--- config.mk ---
export PLATFORM = asap7
export DESIGN_NAME = time_bin_to_bcd
export DESIGN_NICKNAME = d
export VERILOG_FILES = /design/src/rtl/time_bin_to_bcd.sv
export SDC_FILE = /design/constraint.sdc
export NUM_CORES = 1
export LEC_CHECK = 0
export BUFFER_PORTS_ARGS = -buffer_cell BUFx2_ASAP7_75t_R
export CORE_MARGIN = 1
export CORE_UTILIZATION = 50
export CORNER = BC
export CTS_CLUSTER_SIZE = 10
export DETAILED_ROUTE_END_ITERATION = 8
export PLACE_DENSITY = 0.78
export SLEW_MARGIN = 5
export SYNTH_ARGS = -nofsm -noshare
export SYNTH_HDL_FRONTEND = slang
export SYNTH_SLANG_ARGS = --single-unit
--- constraint.sdc ---
# times in ps, capacitances in fF
create_clock -name clk -period 130 [get_ports clk]
set_input_delay 13 -clock clk [delete_from_list [all_inputs] [get_ports clk]]
set_output_delay 13 -clock clk [all_outputs]
set_load 2 [all_outputs]
--- src/rtl/time_bin_to_bcd.sv ---
// Purpose : converts binary hours/minutes to packed 2-digit BCD fields via double dabble.
// Latency : start sampled at edge k -> done pulses in the cycle after edge k+BIN_W.
// Backpr. : none; start is sampled only in IDLE, and a start seen while busy is dropped.
//
// Ports:
//   clk        in   1   rising-edge clock
//   reset      in   1   asynchronous active-low reset (0 = reset)
//   start      in   1   conversion request, sampled only when idle
//   hours      in   5   binary hours 0..31
//   minutes    in   6   binary minutes 0..63
//   busy       out  1   conversion in progress
//   done       out  1   one-cycle pulse: bcd_data/range_err just updated
//   bcd_data   out  16  {hr_tens, hr_units, min_tens, min_units}, held between conversions
//   range_err  out  1   latched inputs exceeded HR_MAX or MIN_MAX
//   pm         out  1   PM indicator (12-hour build only, else constant 0)
//
// Build option: define TWELVE_HR_EN for 12-hour display mode (hours remapped at load,
// pm latched with the result). Without it the block is a plain 24-hour converter.

module time_bin_to_bcd #(
  parameter int BIN_W   = 6,
  parameter int HR_MAX  = 23,
  parameter int MIN_MAX = 59
) (
  input  logic        clk,
  input  logic        reset,
  input  logic        start,
  input  logic [4:0]  hours,
  input  logic [5:0]  minutes,
  output logic        busy,
  output logic        done,
  output logic [15:0] bcd_data,
  output logic        range_err,
  output logic        pm
);

  // Shift register layout per field: {tens[3:0], units[3:0], bin[BIN_W-1:0]}
  localparam int SR_W  = 8 + BIN_W;
  localparam int CNT_W = $clog2(BIN_W + 1);

  localparam logic [4:0] HR_MAX_L  = 5'(HR_MAX);
  localparam logic [5:0] MIN_MAX_L = 6'(MIN_MAX);

  typedef enum logic {
    S_IDLE  = 1'b0,
    S_SHIFT = 1'b1
  } state_t;

  state_t            r_state;
  state_t            w_state_nxt;

  logic [SR_W-1:0]   r_hr_sr;
  logic [SR_W-1:0]   r_min_sr;
  logic [SR_W-1:0]   w_hr_sr_nxt;
  logic [SR_W-1:0]   w_min_sr_nxt;
  logic [SR_W-1:0]   w_hr_step;
  logic [SR_W-1:0]   w_min_step;

  logic [CNT_W-1:0]  r_cnt;
  logic [CNT_W-1:0]  w_cnt_nxt;

  logic              r_err_pend;
  logic              w_err_pend_nxt;
  logic              r_busy;
  logic              w_busy_nxt;
  logic              r_done;
  logic              w_done_nxt;
  logic              r_range_err;
  logic              w_range_err_nxt;
  logic [15:0]       r_bcd_data;
  logic [15:0]       w_bcd_data_nxt;

  logic [BIN_W-1:0]  w_hr_load;
  logic              w_in_range_err;

`ifdef TWELVE_HR_EN
  logic              r_pm_pend;
  logic              w_pm_pend_nxt;
  logic              r_pm;
  logic              w_pm_nxt;
`endif

  // One double-dabble iteration: correct each BCD nibble that would overflow
  // past 9 when doubled, then shift the whole {bcd, bin} vector left by one.
  function automatic logic [SR_W-1:0] dabble_step(input logic [SR_W-1:0] v);
    logic [SR_W-1:0] t;
    t = v;
    if (t[BIN_W +: 4] >= 4'd5)
      t[BIN_W +: 4] = t[BIN_W +: 4] + 4'd3;
    if (t[BIN_W+4 +: 4] >= 4'd5)
      t[BIN_W+4 +: 4] = t[BIN_W+4 +: 4] + 4'd3;
    return {t[SR_W-2:0], 1'b0};
  endfunction

  assign w_hr_step  = dabble_step(r_hr_sr);
  assign w_min_step = dabble_step(r_min_sr);

  // Range judgement always uses the raw 24-hour inputs, even in 12-hour mode.
  assign w_in_range_err = (hours > HR_MAX_L) || (minutes > MIN_MAX_L);

`ifdef TWELVE_HR_EN
  // 12-hour display remap: midnight shows as 12, afternoon hours fold down.
  // Out-of-range hours (24..31) are left as-is so they still convert visibly.
  always_comb begin
    w_hr_load = BIN_W'(hours);
    if (hours == 5'd0)
      w_hr_load = BIN_W'(12);
    else if ((hours >= 5'd13) && (hours <= 5'd23))
      w_hr_load = BIN_W'(hours - 5'd12);
  end
`else
  assign w_hr_load = BIN_W'(hours);
`endif

  // Next-state and datapath decode
  always_comb begin
    w_state_nxt     = r_state;
    w_hr_sr_nxt     = r_hr_sr;
    w_min_sr_nxt    = r_min_sr;
    w_cnt_nxt       = r_cnt;
    w_err_pend_nxt  = r_err_pend;
    w_busy_nxt      = r_busy;
    w_done_nxt      = 1'b0;
    w_range_err_nxt = r_range_err;
    w_bcd_data_nxt  = r_bcd_data;
`ifdef TWELVE_HR_EN
    w_pm_pend_nxt   = r_pm_pend;
    w_pm_nxt        = r_pm;
`endif

    case (r_state)
      S_IDLE: begin
        if (start) begin
          // Load: binary operand in the low bits, BCD scratch cleared.
          w_hr_sr_nxt    = {8'h00, w_hr_load};
          w_min_sr_nxt   = {8'h00, BIN_W'(minutes)};
          w_cnt_nxt      = CNT_W'(BIN_W);
          w_err_pend_nxt = w_in_range_err;
`ifdef TWELVE_HR_EN
          w_pm_pend_nxt  = (hours >= 5'd12);
`endif
          w_busy_nxt     = 1'b1;
          w_state_nxt    = S_SHIFT;
        end
      end

      S_SHIFT: begin
        w_hr_sr_nxt  = w_hr_step;
        w_min_sr_nxt = w_min_step;
        w_cnt_nxt    = r_cnt - CNT_W'(1);
        // cnt == 1 means this edge performs the final shift, so the result is
        // taken straight from the step logic rather than a cycle later.
        if (r_cnt == CNT_W'(1)) begin
          w_bcd_data_nxt  = {w_hr_step[SR_W-1 -: 8], w_min_step[SR_W-1 -: 8]};
          w_range_err_nxt = r_err_pend;
`ifdef TWELVE_HR_EN
          w_pm_nxt        = r_pm_pend;
`endif
          w_done_nxt      = 1'b1;
          w_busy_nxt      = 1'b0;
          w_state_nxt     = S_IDLE;
        end
      end

      default: begin
        w_state_nxt = S_IDLE;
      end
    endcase
  end

  // State and datapath registers
  always_ff @(posedge clk or negedge reset) begin
    if (!reset) begin
      r_state     <= S_IDLE;
      r_hr_sr     <= '0;
      r_min_sr    <= '0;
      r_cnt       <= '0;
      r_err_pend  <= 1'b0;
      r_busy      <= 1'b0;
      r_done      <= 1'b0;
      r_range_err <= 1'b0;
      r_bcd_data  <= 16'h0000;
`ifdef TWELVE_HR_EN
      r_pm_pend   <= 1'b0;
      r_pm        <= 1'b0;
`endif
    end else begin
      r_state     <= w_state_nxt;
      r_hr_sr     <= w_hr_sr_nxt;
      r_min_sr    <= w_min_sr_nxt;
      r_cnt       <= w_cnt_nxt;
      r_err_pend  <= w_err_pend_nxt;
      r_busy      <= w_busy_nxt;
      r_done      <= w_done_nxt;
      r_range_err <= w_range_err_nxt;
      r_bcd_data  <= w_bcd_data_nxt;
`ifdef TWELVE_HR_EN
      r_pm_pend   <= w_pm_pend_nxt;
      r_pm        <= w_pm_nxt;
`endif
    end
  end

  assign busy      = r_busy;
  assign done      = r_done;
  assign bcd_data  = r_bcd_data;
  assign range_err = r_range_err;
`ifdef TWELVE_HR_EN
  assign pm        = r_pm;
`else
  assign pm        = 1'b0;
`endif

endmodule

Yosys cells after proc, flatten, opt, wreduce, memory -nomap -nowiden
Index checks and enable logic that the tools add are counted.
{"block": "totals", "wordCells": 46, "input_bits": 14, "output_inout_bits": 20, "regBits": 52}
{"block": "classes", "add_sub_neg": 5, "n_eq_ne": 3, "reduce_logical": 4, "n_bitwise": 1, "n_lt_le_gt_ge": 6, "n_mux": 18}
{"op": "14-bit one-hot mux with 2 select lines", "n": 2}
{"op": "14-bit 2-to-1 mux", "n": 2}
{"op": "4-bit by 3-bit >= comparator with 1-bit output (second input constant)", "n": 4}
{"op": "3-bit 2-to-1 mux", "n": 3}
{"op": "4-bit by 2-bit adder with 4-bit output (second input constant)", "n": 2}
{"op": "4-bit 2-to-1 mux", "n": 2}
{"op": "3-bit by 2-bit adder with 3-bit output (second input constant)", "n": 2}
{"op": "6-bit > comparator (second input constant)", "n": 1}
{"op": "1-bit 2-to-1 mux", "n": 6}
{"op": "3-bit one-hot mux with 2 select lines", "n": 1}
{"op": "2-bit AND reduction", "n": 3}
{"op": "5-bit > comparator (second input constant)", "n": 1}
{"op": "1-bit one-hot mux with 2 select lines", "n": 2}
{"op": "3-bit by 1-bit == test with 1-bit output (second input constant)", "n": 1}
{"op": "3-bit by 1-bit subtractor with 3-bit output (second input constant)", "n": 1}
{"op": "2-bit by 1-bit inequality test with 1-bit output (second input constant)", "n": 1}
{"op": "2-bit inequality test (second input constant)", "n": 1}
{"op": "1-bit logical OR", "n": 1}
{"op": "1-bit inverter", "n": 1}

Logic depth before layout (Yosys ltp)
Gate-level depths: netlist of run 1.
{"block": "depth", "word_depth": 3, "mapped_depth": 5, "depth_no_buf": 5}

Least setup slack after synthesis of run 1
OpenSTA, ideal clock, no wires.
{"block": "synth_path", "kind": "reg2reg", "from": "register r_cnt[1]", "to": "register r_bcd_data[12], in the netlist bcd_data[12]", "required_ps": 114.7, "arrival_ps": 138.0, "path_stages_with_launch": 6, "slack_ps": -23.3, "synth_period_minus_slack_ps": 153.3, "setup_time_ps": 15.3, "path_buffers": 1, "cell_sequence": "DFFASRHQNx1 INVx1 OR4x2 BUFx6f OR3x1 OAI21x1"}
{"block": "synth_between", "elab_chain_cells": 2}
{"element": "start: declaration", "line_no": "59", "rtl": "logic [CNT_W-1:0] r_cnt;"}
{"element": "start signal: assignment", "line_no": "191", "rtl": "r_cnt <= w_cnt_nxt;"}
{"element": "3-bit by 1-bit == test with 1-bit output", "line_no": "153", "rtl": "if (r_cnt == CNT_W'(1)) begin"}
{"element": "2-bit AND reduction (no source line)"}
{"element": "end signal: assignment", "line_no": "196", "rtl": "r_bcd_data <= w_bcd_data_nxt;"}
{"element": "end: declaration", "line_no": "70", "rtl": "logic [15:0] r_bcd_data;"}
Every way passes these cells.
A chain may end at the register's enable or synchronous reset.

Worst setup path after layout of run 1
{"block": "layout_path", "from": "register r_cnt[1]", "to": "register r_bcd_data[4], in the netlist bcd_data[4]"}
Same word-level chain as after synthesis.

==> results of run 1 <==
[power groups by stage]
stage	Clock (uW)	Sequential, uW	Combinational, uW
2_1_floorplan	0	1270	1370
6_report	368	1220	2370
4_1_cts	369	1220	2230
5_1_grt	384	1240	2460
3_5_place_dp	0	1250	1900
3_3_place_gp	0	1250	1880
[kinds of logic after synthesis]
kind of cell	after synthesis	share of synthesized area, %
AOI/OAI and AO/OA	82	23.1
and+or+nand+nor	73	16.9
DFF	52	51.1
buffers and inverters	51	7.86
xor gates and xnor gates	2	0.831
other	2	0.227
[state kept, by name (all words and copies together) (netlist names)]
signal and cells:
r_cnt 3, r_hr_sr 14, r_min_sr 14, r_err_pend 1
range_err 1, bcd_data 16, busy 1, done 1
r_state 1
[metal layers]
layer | share of wire [%] | vias to the layer above | routed length [microns]
M5 | 2.7 | 0 | 21
M3 | 53 | 181 | 411
M7 | 0 | - | 0
M2 | 36 | 1646 | 276
M1 | - | 1134 | -
M4 | 8.4 | 25 | 65
M6 | 0 | 0 | 0
[area by class of cell]
class,instances,area [sq um]
well taps,64,1.87
flip-flops and latches,52,19.7
inverters,35,1.62
repair buffers,120,11.8
fillers,355,21.3
tie cells,53,2.32
clock inverters,1,0.102
multi-input cells,157,16.0
clock buffers,7,0.831
[timing repair]
item | in CTS | in global routing
endpoints found under the setup margin | 58 | 68
resized for setup | 35 | 23
hold buffers | 18 | 0
gates cloned | 3 | 0
setup buffers | 18 | 8
hold endpoints to repair | 30 | 0
pin swaps | 14 | 6
[worst register-to-register path: stages (launching register included)]
cell and delay (ps):
DFFASRHQNx1 48, INVx1 10, OR4x2 43, BUFx6f 21, OR3x1 23, OAI21x1 7
[worst paths after layout]
path	start	endpoint	slack, ps	cells after the start
setup / recovery	r_cnt[1]	bcd_data[4]	-36	5
hold / removal	hours[1]	r_hr_sr[1]	5	5
setup reg to reg	r_cnt[1]	bcd_data[4]	-36	5
hold reg to reg	r_min_sr[4]	r_min_sr[5]	38	1
max in group asynchronous	reset	r_hr_sr[2]	90	5
min in group asynchronous	reset	r_hr_sr[7]	10	5
[stage by stage]
step                      TNS [ps]  util (%)  setup slack (ps)
after floorplan               -347         -             -21.6
after global placement        -697      63.4             -23.8
after detailed placement      -730      63.4             -26.0
after CTS                     -799      70.4             -32.5
after global routing         -1214      71.8             -38.4
final                        -1027      71.8             -35.9
[cell usage after synthesis, types with 2 or more instances]
cell type	count	area share [%]
OR2x2	2	0.45
NAND2x1	31	7.0
AND2x2	11	2.5
OAI21x1	11	3.3
XNOR2x2	2	0.83
BUFx2	11	2.1
AND3x1	11	2.5
BUFx3	3	0.68
OA211x2	14	4.2
OA21x2	21	5.6
DFFASRHQNx1	52	51
OR3x1	14	3.2
INVx1	34	3.9
OAI22x1	3	1.1
AOI21x1	17	5.1
AO21x1	14	3.2
==> results.json, run 1 <==
{
  "cp.required_ps": 160,
  "maxSlewHeadroom_pct": 83.4,
  "detail-route-antenna-nets": 0,
  "drc": 0,
  "p_leak_uw": 0.0298,
  "routed_wl_microns": 774,
  "grt_overflow_total": 0,
  "ir_drop_uv": 16600,
  "clock-skew-final_ps": 5.01,
  "cp_top_family": "simple AND/OR/NAND/NOR gates",
  "grtUsageTotal_pct": 8.60,
  "cts_tree": "built",
  "antenna_cells": 0,
  "place_area_sq_um": 47.9,
  "syn-mean-instance-area_sq_um": 0.147,
  "layout-drive-gt1-share_pct": 43.1,
  "clkPwrFrac_pct": 9.3,
  "nets": 438,
  "path_clk_slew_ps": 36,
  "combPwrFrac_pct": 59.9,
  "ys_types": 27,
  "start_util_pct": 51.0,
  "core_area_sq_um": 75.6,
  "dp_hpwl_microns": 505,
  "worstSetupStartpointType": "register",
  "synth_cells": 262,
  "min_period_ps": 166,
  "grt_max_degree": 20,
  "async_reset_ff_share_pct": 100,
  "die_width_microns": 10.8,
  "wl_per_cell_microns": 1.58,
  "num_rows": 32,
  "hold_path_class": "in -> reg",
  "clk_path_buf_depth": 2,
  "worst_slew_pin_slew_ps": 53.0,
  "internal-power_uw": 2540,
  "power_density_nw_per_um2": 73000,
  "drv_slew": 0,
  "setup_viol": 52,
  "crit_chain": "INVx1 > OR4x2 > BUFx6f > OR3x1 > OAI21x1",
  "clock_sinks": 52,
  "grt_use_m4_pct": 2.28,
  "routed_via_density": 6.11,
  "numCtsBuffers": 5,
  "drtIter0Drc": 76,
  "port_buffers": 32,
  "p_seq_share_pct": 30.8,
  "violations": "setup timing",
  "cpMaxStageDelayCell": "DFFASRHQNx1",
  "synth-seq-cells": 52,
  "dp_cells": 435,
  "finalNonFillerCells": 489,
  "cap_violations": 0,
  "fin_area_sq_um": 54.3,
  "h-tree-depth": 2,
  "syn_to_final_growth_pct": 40.6,
  "rsz0062_at_grt": "true",
  "seq_area_frac_synth_pct": 51.1,
  "path_max_fanout": 8,
  "switchingPower_uw": 1420,
  "final_cell_mix": "BUFx3, DFFASRHQNx1, TIEHIx1, BUFx2, INVx1",
  "grt_use_m3_pct": 18.2,
  "fin_ws_ps": -35.9,
  "io_pins": 34,
  "hold_viol_final": 0,
  "crit_type": "reg -> reg",
  "swShare_pct": 35.8,
  "mostFrequentLayoutCell": "BUFx3",
  "grt_pass1_wl_microns": 1270,
  "finalWeightedCongestion": 0.560,
  "timing.fmax_mhz": 6030,
  "yosysWarnings": 1,
  "syn-cell-area_sq_um": 38.6,
  "grt_pass1_vias": 2750,
  "ys_dominant_reg_cell": "DFFASRHQNx1",
  "root_buffer": "BUFx2",
  "finalPower_uw": 3960,
  "top_usage_layer": "M2",
  "cpPeakStageDelay_ps": 48,
  "dieHeight_microns": 10.8,
  "num_vias": 2986,
  "final.period_utilization_pct": 128,
  "dr.pass1.iters": 4,
  "clkLatencyLatePin_ps": 44,
  "die_area_sq_um": 116,
  "whs_ps": 5.15,
  "status": "complete, but fails checks",
  "cp-end-kind": "register",
  "cp_num_buf_inv": 2,
  "global_route.usage.m2_pct": 19.2,
  "arrival_ps": 196
}
Power figures use the tool's default switching activity.
==> run 2: changes to the inputs <==
--- a/config.mk
+++ b/config.mk
@@ -9,6 +9,7 @@
 export CORE_MARGIN = 1
 export CORE_UTILIZATION = 50
 export CORNER = BC
+export CTS_BUF_LIST = BUFx8_ASAP7_75t_R
 export CTS_CLUSTER_SIZE = 10
 export DETAILED_ROUTE_END_ITERATION = 8
 export PLACE_DENSITY = 0.78
==> run 2 against run 1 <==
Net effect: the run still ends with setup timing unresolved; global-route usage shrank 0.40 points; register-to-register slack gained 6 ps; cell count shrank 5.9%; setup slack gained 6.5 ps; total power shrank 4.5%; sequential power is essentially flat; sequential share of layout area grew 1.8 points; via count shrank 6.9%; die area is the same; critical path depth is the same; utilization shrank 3.3 points; first-iteration DRC count grew 20%.
==> results.json, run 2 (synthesis gave the netlist of run 1 again) <==
{
  "die_area_sq_um": 116,
  "clock_sinks": 52,
  "core_area_sq_um": 75.6,
  "final.period_utilization_pct": 123,
  "num_rows": 32,
  "combPwrFrac_pct": 57.0,
  "dr.pass1.iters": 6,
  "worstSetupStartpointType": "register",
  "place_area_sq_um": 47.9,
  "cp_num_buf_inv": 2,
  "cpPeakStageDelay_ps": 44,
  "crit_type": "reg -> reg",
  "final_cell_mix": "DFFASRHQNx1, TIEHIx1, BUFx2, INVx1",
  "path_clk_slew_ps": 15,
  "grt_overflow_total": 0,
  "min_from": "hours[1]",
  "fillers": 361,
  "routed_wl_microns": 727,
  "die_width_microns": 10.8,
  "final_util_pct": 68.5,
  "syn_to_final_growth_pct": 34.1,
  "clkLatencyLatePin_ps": 38,
  "worst_slew_pin_slew_ps": 53.7,
  "finalNonFillerCells": 460,
  "cp-end-kind": "register",
  "status": "complete, but fails checks",
  "antenna_cells": 0,
  "h-tree-depth": 2,
  "cpMaxStageDelayCell": "DFFASRHQNx1",
  "fin_ws_ps": -29.5,
  "port_buffers": 32,
  "drtIter0Drc": 91,
  "io_pins": 34,
  "grt_max_degree": 20,
  "finalWeightedCongestion": 0.560,
  "cp.required_ps": 154,
  "clock-skew-final_ps": 2.47,
  "p_seq_share_pct": 32.7,
  "rsz0062_at_grt": "true",
  "wl_per_cell_microns": 1.58,
  "dp_hpwl_microns": 505,
  "cts_tree": "built",
  "p_leak_uw": 0.0277,
  "timing.fmax_mhz": 6270,
  "largest_reg_flops": 16,
  "grtUsageTotal_pct": 8.21,
  "fin_tns_setup_ps": -768,
  "r2r_slack_ps": -29,
  "grt_pass1_vias": 2641,
  "clk_path_buf_depth": 2,
  "nets": 409,
  "clkPwrFrac_pct": 10.3,
  "num_vias": 2780,
  "rr_worst_depth": 5,
  "hold_depth": 4,
  "numCtsBuffers": 5,
  "start_util_pct": 51.0,
  "path_max_fanout": 8,
  "crit_chain": "INVx1 > OR4x2 > BUFx6f > OR3x1 > OAI21x1",
  "cp_top_family": "simple AND/OR/NAND/NOR gates",
  "ir_drop_uv": 16200,
  "hold_viol_final": 0,
  "cap_violations": 0,
  "root_buffer": "BUFx8",
  "hold_path_class": "in -> reg",
  "switchingPower_uw": 1370,
  "dp_cells": 435,
  "maxSlewHeadroom_pct": 83.2,
  "fin_area_sq_um": 51.7,
  "violations": "setup timing",
  "internal-power_uw": 2410,
  "drc": 0,
  "arrival_ps": 184,
  "layout-drive-gt1-share_pct": 38.9,
  "setup_viol": 48,
  "whs_endpoint": "r_hr_sr[1]",
  "min_period_ps": 159,
  "grt_pass1_wl_microns": 1210,
  "timing.rr.start": "r_cnt[1]",
  "detail-route-antenna-nets": 0,
  "seqCellArea_sq_um": 19.7,
  "dieHeight_microns": 10.8,
  "multi_input_area_sq_um": 16.0,
  "power_density_nw_per_um2": 73100,
  "routed_via_density": 6.04,
  "swShare_pct": 36.2,
  "r2r_end": "bcd_data[4]",
  "drv_slew": 0
}
run 2: worst register-to-register path: stages (launching register included):
cell,delay (ps)
DFFASRHQNx1,44
INVx1,10
OR4x2,41
BUFx6f,21
OR3x1,22
OAI21x1,7
run 2: metrics by stage:
stage	setup slack (ps)	power, uW	hold slack [ps]
final	-29.5	3780	2.17
after global routing	-33.2	3910	2.55
after CTS	-27.7	3770	2.32
after detailed placement	-26.0	3150	21.5
after global placement	-23.8	3120	21.5
after floorplan	-21.6	2640	-3.90
run 2: how the worst max path moves through the flow:
stage	start	endpoint	slack (ps)	cells past startpoint
after detailed placement	r_cnt[2]	bcd_data[4]	-26	5
after CTS	r_cnt[2]	bcd_data[4]	-28	5
final	r_cnt[1]	bcd_data[4]	-29	5
after global placement	r_cnt[2]	bcd_data[4]	-24	5
after global routing	r_cnt[1]	bcd_data[4]	-33	5
after floorplan	r_cnt[1]	bcd_data[12]	-22	5
run 2: metal layers:
metal	wire length [microns]	track usage, %
M7	0	0
M6	0	0
M5	21	2.07
M4	73	2.28
M3	373	17.4
M2	258	18.3
run 2: cell type report:
| cell class | count | area share (%) |
|---|---|---|
| clock buffer | 5 | 1.69 |
| clock inverter | 3 | 0.423 |
| inverter | 35 | 3.10 |
| multi-input combinational | 157 | 30.9 |
| sequential | 52 | 38.1 |
| tap | 64 | 3.61 |
| tie | 53 | 4.48 |
| timing repair buffer | 91 | 17.7 |
run 2: power groups by stage:
stage	clock (uW)	combinational [uW]	sequential, uW
after floorplan	0	1370	1270
after global placement	0	1880	1250
after detailed placement	0	1900	1250
after CTS	398	2130	1240
after global routing	412	2240	1250
final	390	2160	1240
run 2: timing repair:
| item | CTS | global route |
|---|---|---|
| hold buffers | 5 | 0 |
| hold endpoints to repair | 18 | 0 |
| gates resized for setup | 34 | 2 |
| cloned | 3 | 0 |
| setup endpoints to repair | 44 | 51 |
| pin swaps | 15 | 6 |
| setup buffers | 9 | 0 |
==> run 3: changes to the inputs <==
--- a/config.mk
+++ b/config.mk
@@ -13,6 +13,7 @@
 export CTS_CLUSTER_SIZE = 10
 export DETAILED_ROUTE_END_ITERATION = 8
 export PLACE_DENSITY = 0.78
+export SETUP_SLACK_MARGIN = 10.0
 export SLEW_MARGIN = 5
 export SYNTH_ARGS = -nofsm -noshare
 export SYNTH_HDL_FRONTEND = slang
==> run 3 against run 2 <==
Net effect: first-iteration DRC count down 38%; the flow still finishes with violations (setup timing); utilization is 1.5 points lower; clock skew fell by 0.54 ps; worst hold slack improved by 0.058 ps; final area down 2.2%; clock power up 5.9%; combinational power is 5% lower; critical path depth unchanged; critical endpoint is now bcd_data[12]; die area stayed put; highest routed layer unchanged.
==> results.json, run 3 (synthesis gave the netlist of run 1 again) <==
{
  "num_rows": 32,
  "crit_chain": "INVx1 > OR4x2 > BUFx6f > OR3x1 > OAI21x1",
  "worst_slew_pin_slew_ps": 66.3,
  "multi_input_area_sq_um": 15.9,
  "critPathLaunch": "r_cnt[2]",
  "drv_slew": 0,
  "grtUsageTotal_pct": 7.63,
  "routed_wl_microns": 671,
  "fin_tns_setup_ps": -812,
  "grt_overflow_total": 0,
  "crit_type": "reg -> reg",
  "whs_ps": 2.23,
  "io_pins": 34,
  "clock_sinks": 52,
  "dr.pass1.iters": 2,
  "drc": 0,
  "violations": "setup timing",
  "wl_per_cell_microns": 1.47,
  "cp_top_family": "simple AND/OR/NAND/NOR gates",
  "fillers": 413,
  "setup_viol": 49,
  "final.period_utilization_pct": 121,
  "power_density_nw_per_um2": 73000,
  "cpMaxStageDelayCell": "DFFASRHQNx1",
  "finalWeightedCongestion": 0.559,
  "worstSetupStartpointType": "register",
  "status": "complete, but fails checks",
  "dp_hpwl_microns": 514,
  "seqCellArea_sq_um": 19.7,
  "start_util_pct": 51.0,
  "timing.fmax_mhz": 6370,
  "core_area_sq_um": 75.6,
  "layout-drive-gt1-share_pct": 37.9,
  "cap_violations": 0,
  "dieHeight_microns": 10.8,
  "grt_pass1_wl_microns": 1130,
  "cp.required_ps": 154,
  "port_buffers": 32,
  "hold_path_class": "in -> reg",
  "fin_area_sq_um": 50.6,
  "min_period_ps": 157,
  "grt_max_degree": 53,
  "min_from": "minutes[3]",
  "antenna_cells": 0,
  "clk_path_buf_depth": 2,
  "arrival_ps": 181,
  "die_width_microns": 10.8,
  "ir_drop_uv": 15600,
  "path_clk_slew_ps": 15,
  "rsz0062_at_grt": "true",
  "final_util_pct": 67.0,
  "place_area_sq_um": 47.9,
  "cp-end-kind": "register",
  "final_cell_mix": "DFFASRHQNx1, TIEHIx1, BUFx3, INVx1, NAND2x1",
  "maxSlewHeadroom_pct": 79.3,
  "num_vias": 2740,
  "root_buffer": "BUFx8",
  "h-tree-depth": 2,
  "p_leak_uw": 0.0261,
  "clkLatencyLatePin_ps": 37,
  "timing.rr.start": "r_cnt[2]",
  "largest_reg_flops": 16,
  "clock-skew-final_ps": 1.94,
  "syn_to_final_growth_pct": 31.2,
  "cp_num_buf_inv": 2,
  "die_area_sq_um": 116,
  "numCtsBuffers": 5,
  "drtIter0Drc": 56,
  "grt_pass1_vias": 2587,
  "hold_viol_final": 0,
  "nets": 406,
  "r2r_slack_ps": -27,
  "fin_ws_ps": -26.9,
  "path_max_fanout": 12,
  "cpPeakStageDelay_ps": 43,
  "routed_via_density": 6.00,
  "detail-route-antenna-nets": 0,
  "cts_tree": "built"
}
## run 3: cell types whose count changed in the layout (fill, tap and decap cells not counted), sizes merged
cell	delta
INV	-1
BUF	-2
## run 3: final cells by class
type	instances	share of cell area [%]
sequential	52	39.0
multi-input combinational	157	31.3
timing repair buffer	88	16.0
tie	53	4.58
tap	64	3.69
inverter	35	3.08
clock buffer	6	2.07
clock inverter	2	0.259
## run 3: per-stage QoR
stage / std cells / setup slack (ps) / total power (uW)
after floorplan: 313 / -21.6 / 2660
after global placement: 436 / -24.1 / 3130
after detailed placement: 436 / -25.3 / 3160
after CTS: 455 / -27.1 / 3660
after global routing: 457 / -30.8 / 3820
final: 457 / -26.9 / 3690
## run 3: final timing paths
| check | end | cells after the start |
|---|---|---|
| worst max register to register | bcd_data[12] | 5 |
| worst min-delay path | r_min_sr[3] | 4 |
| min in group asynchronous | r_hr_sr[8] | 3 |
| worst min register to register | r_hr_sr[5] | 1 |
| worst max-delay path | bcd_data[12] | 5 |
| max in group asynchronous | r_min_sr[10] | 3 |
## run 3: worst min-delay path, stage by stage
cell and delay [ps]:
BUFx2 11, NAND2x1 6, OA211x2 17, AOI21x1 5
## run 3: power breakdown
group / switching [uW] / internal [uW]
Sequential: 205 / 1020
Combinational: 923 / 1130
Clock: 197 / 216
## run 3: metal layers
metal	wire length, microns	share of wire (%)	track usage (%)
M7	0	0	0
M6	0	0	0
M5	17	2.5	1.81
M4	60	8.9	1.96
M3	347	52	16.0
M2	245	37	17.4
## run 3: what timing repair did
item | CTS | global route
pin swaps | 1 | 0
setup endpoints to repair | 57 | 58
hold endpoints to repair | 54 | 0
hold buffers | 3 | 0
setup buffers | 8 | 2
resized for setup | 7 | 8
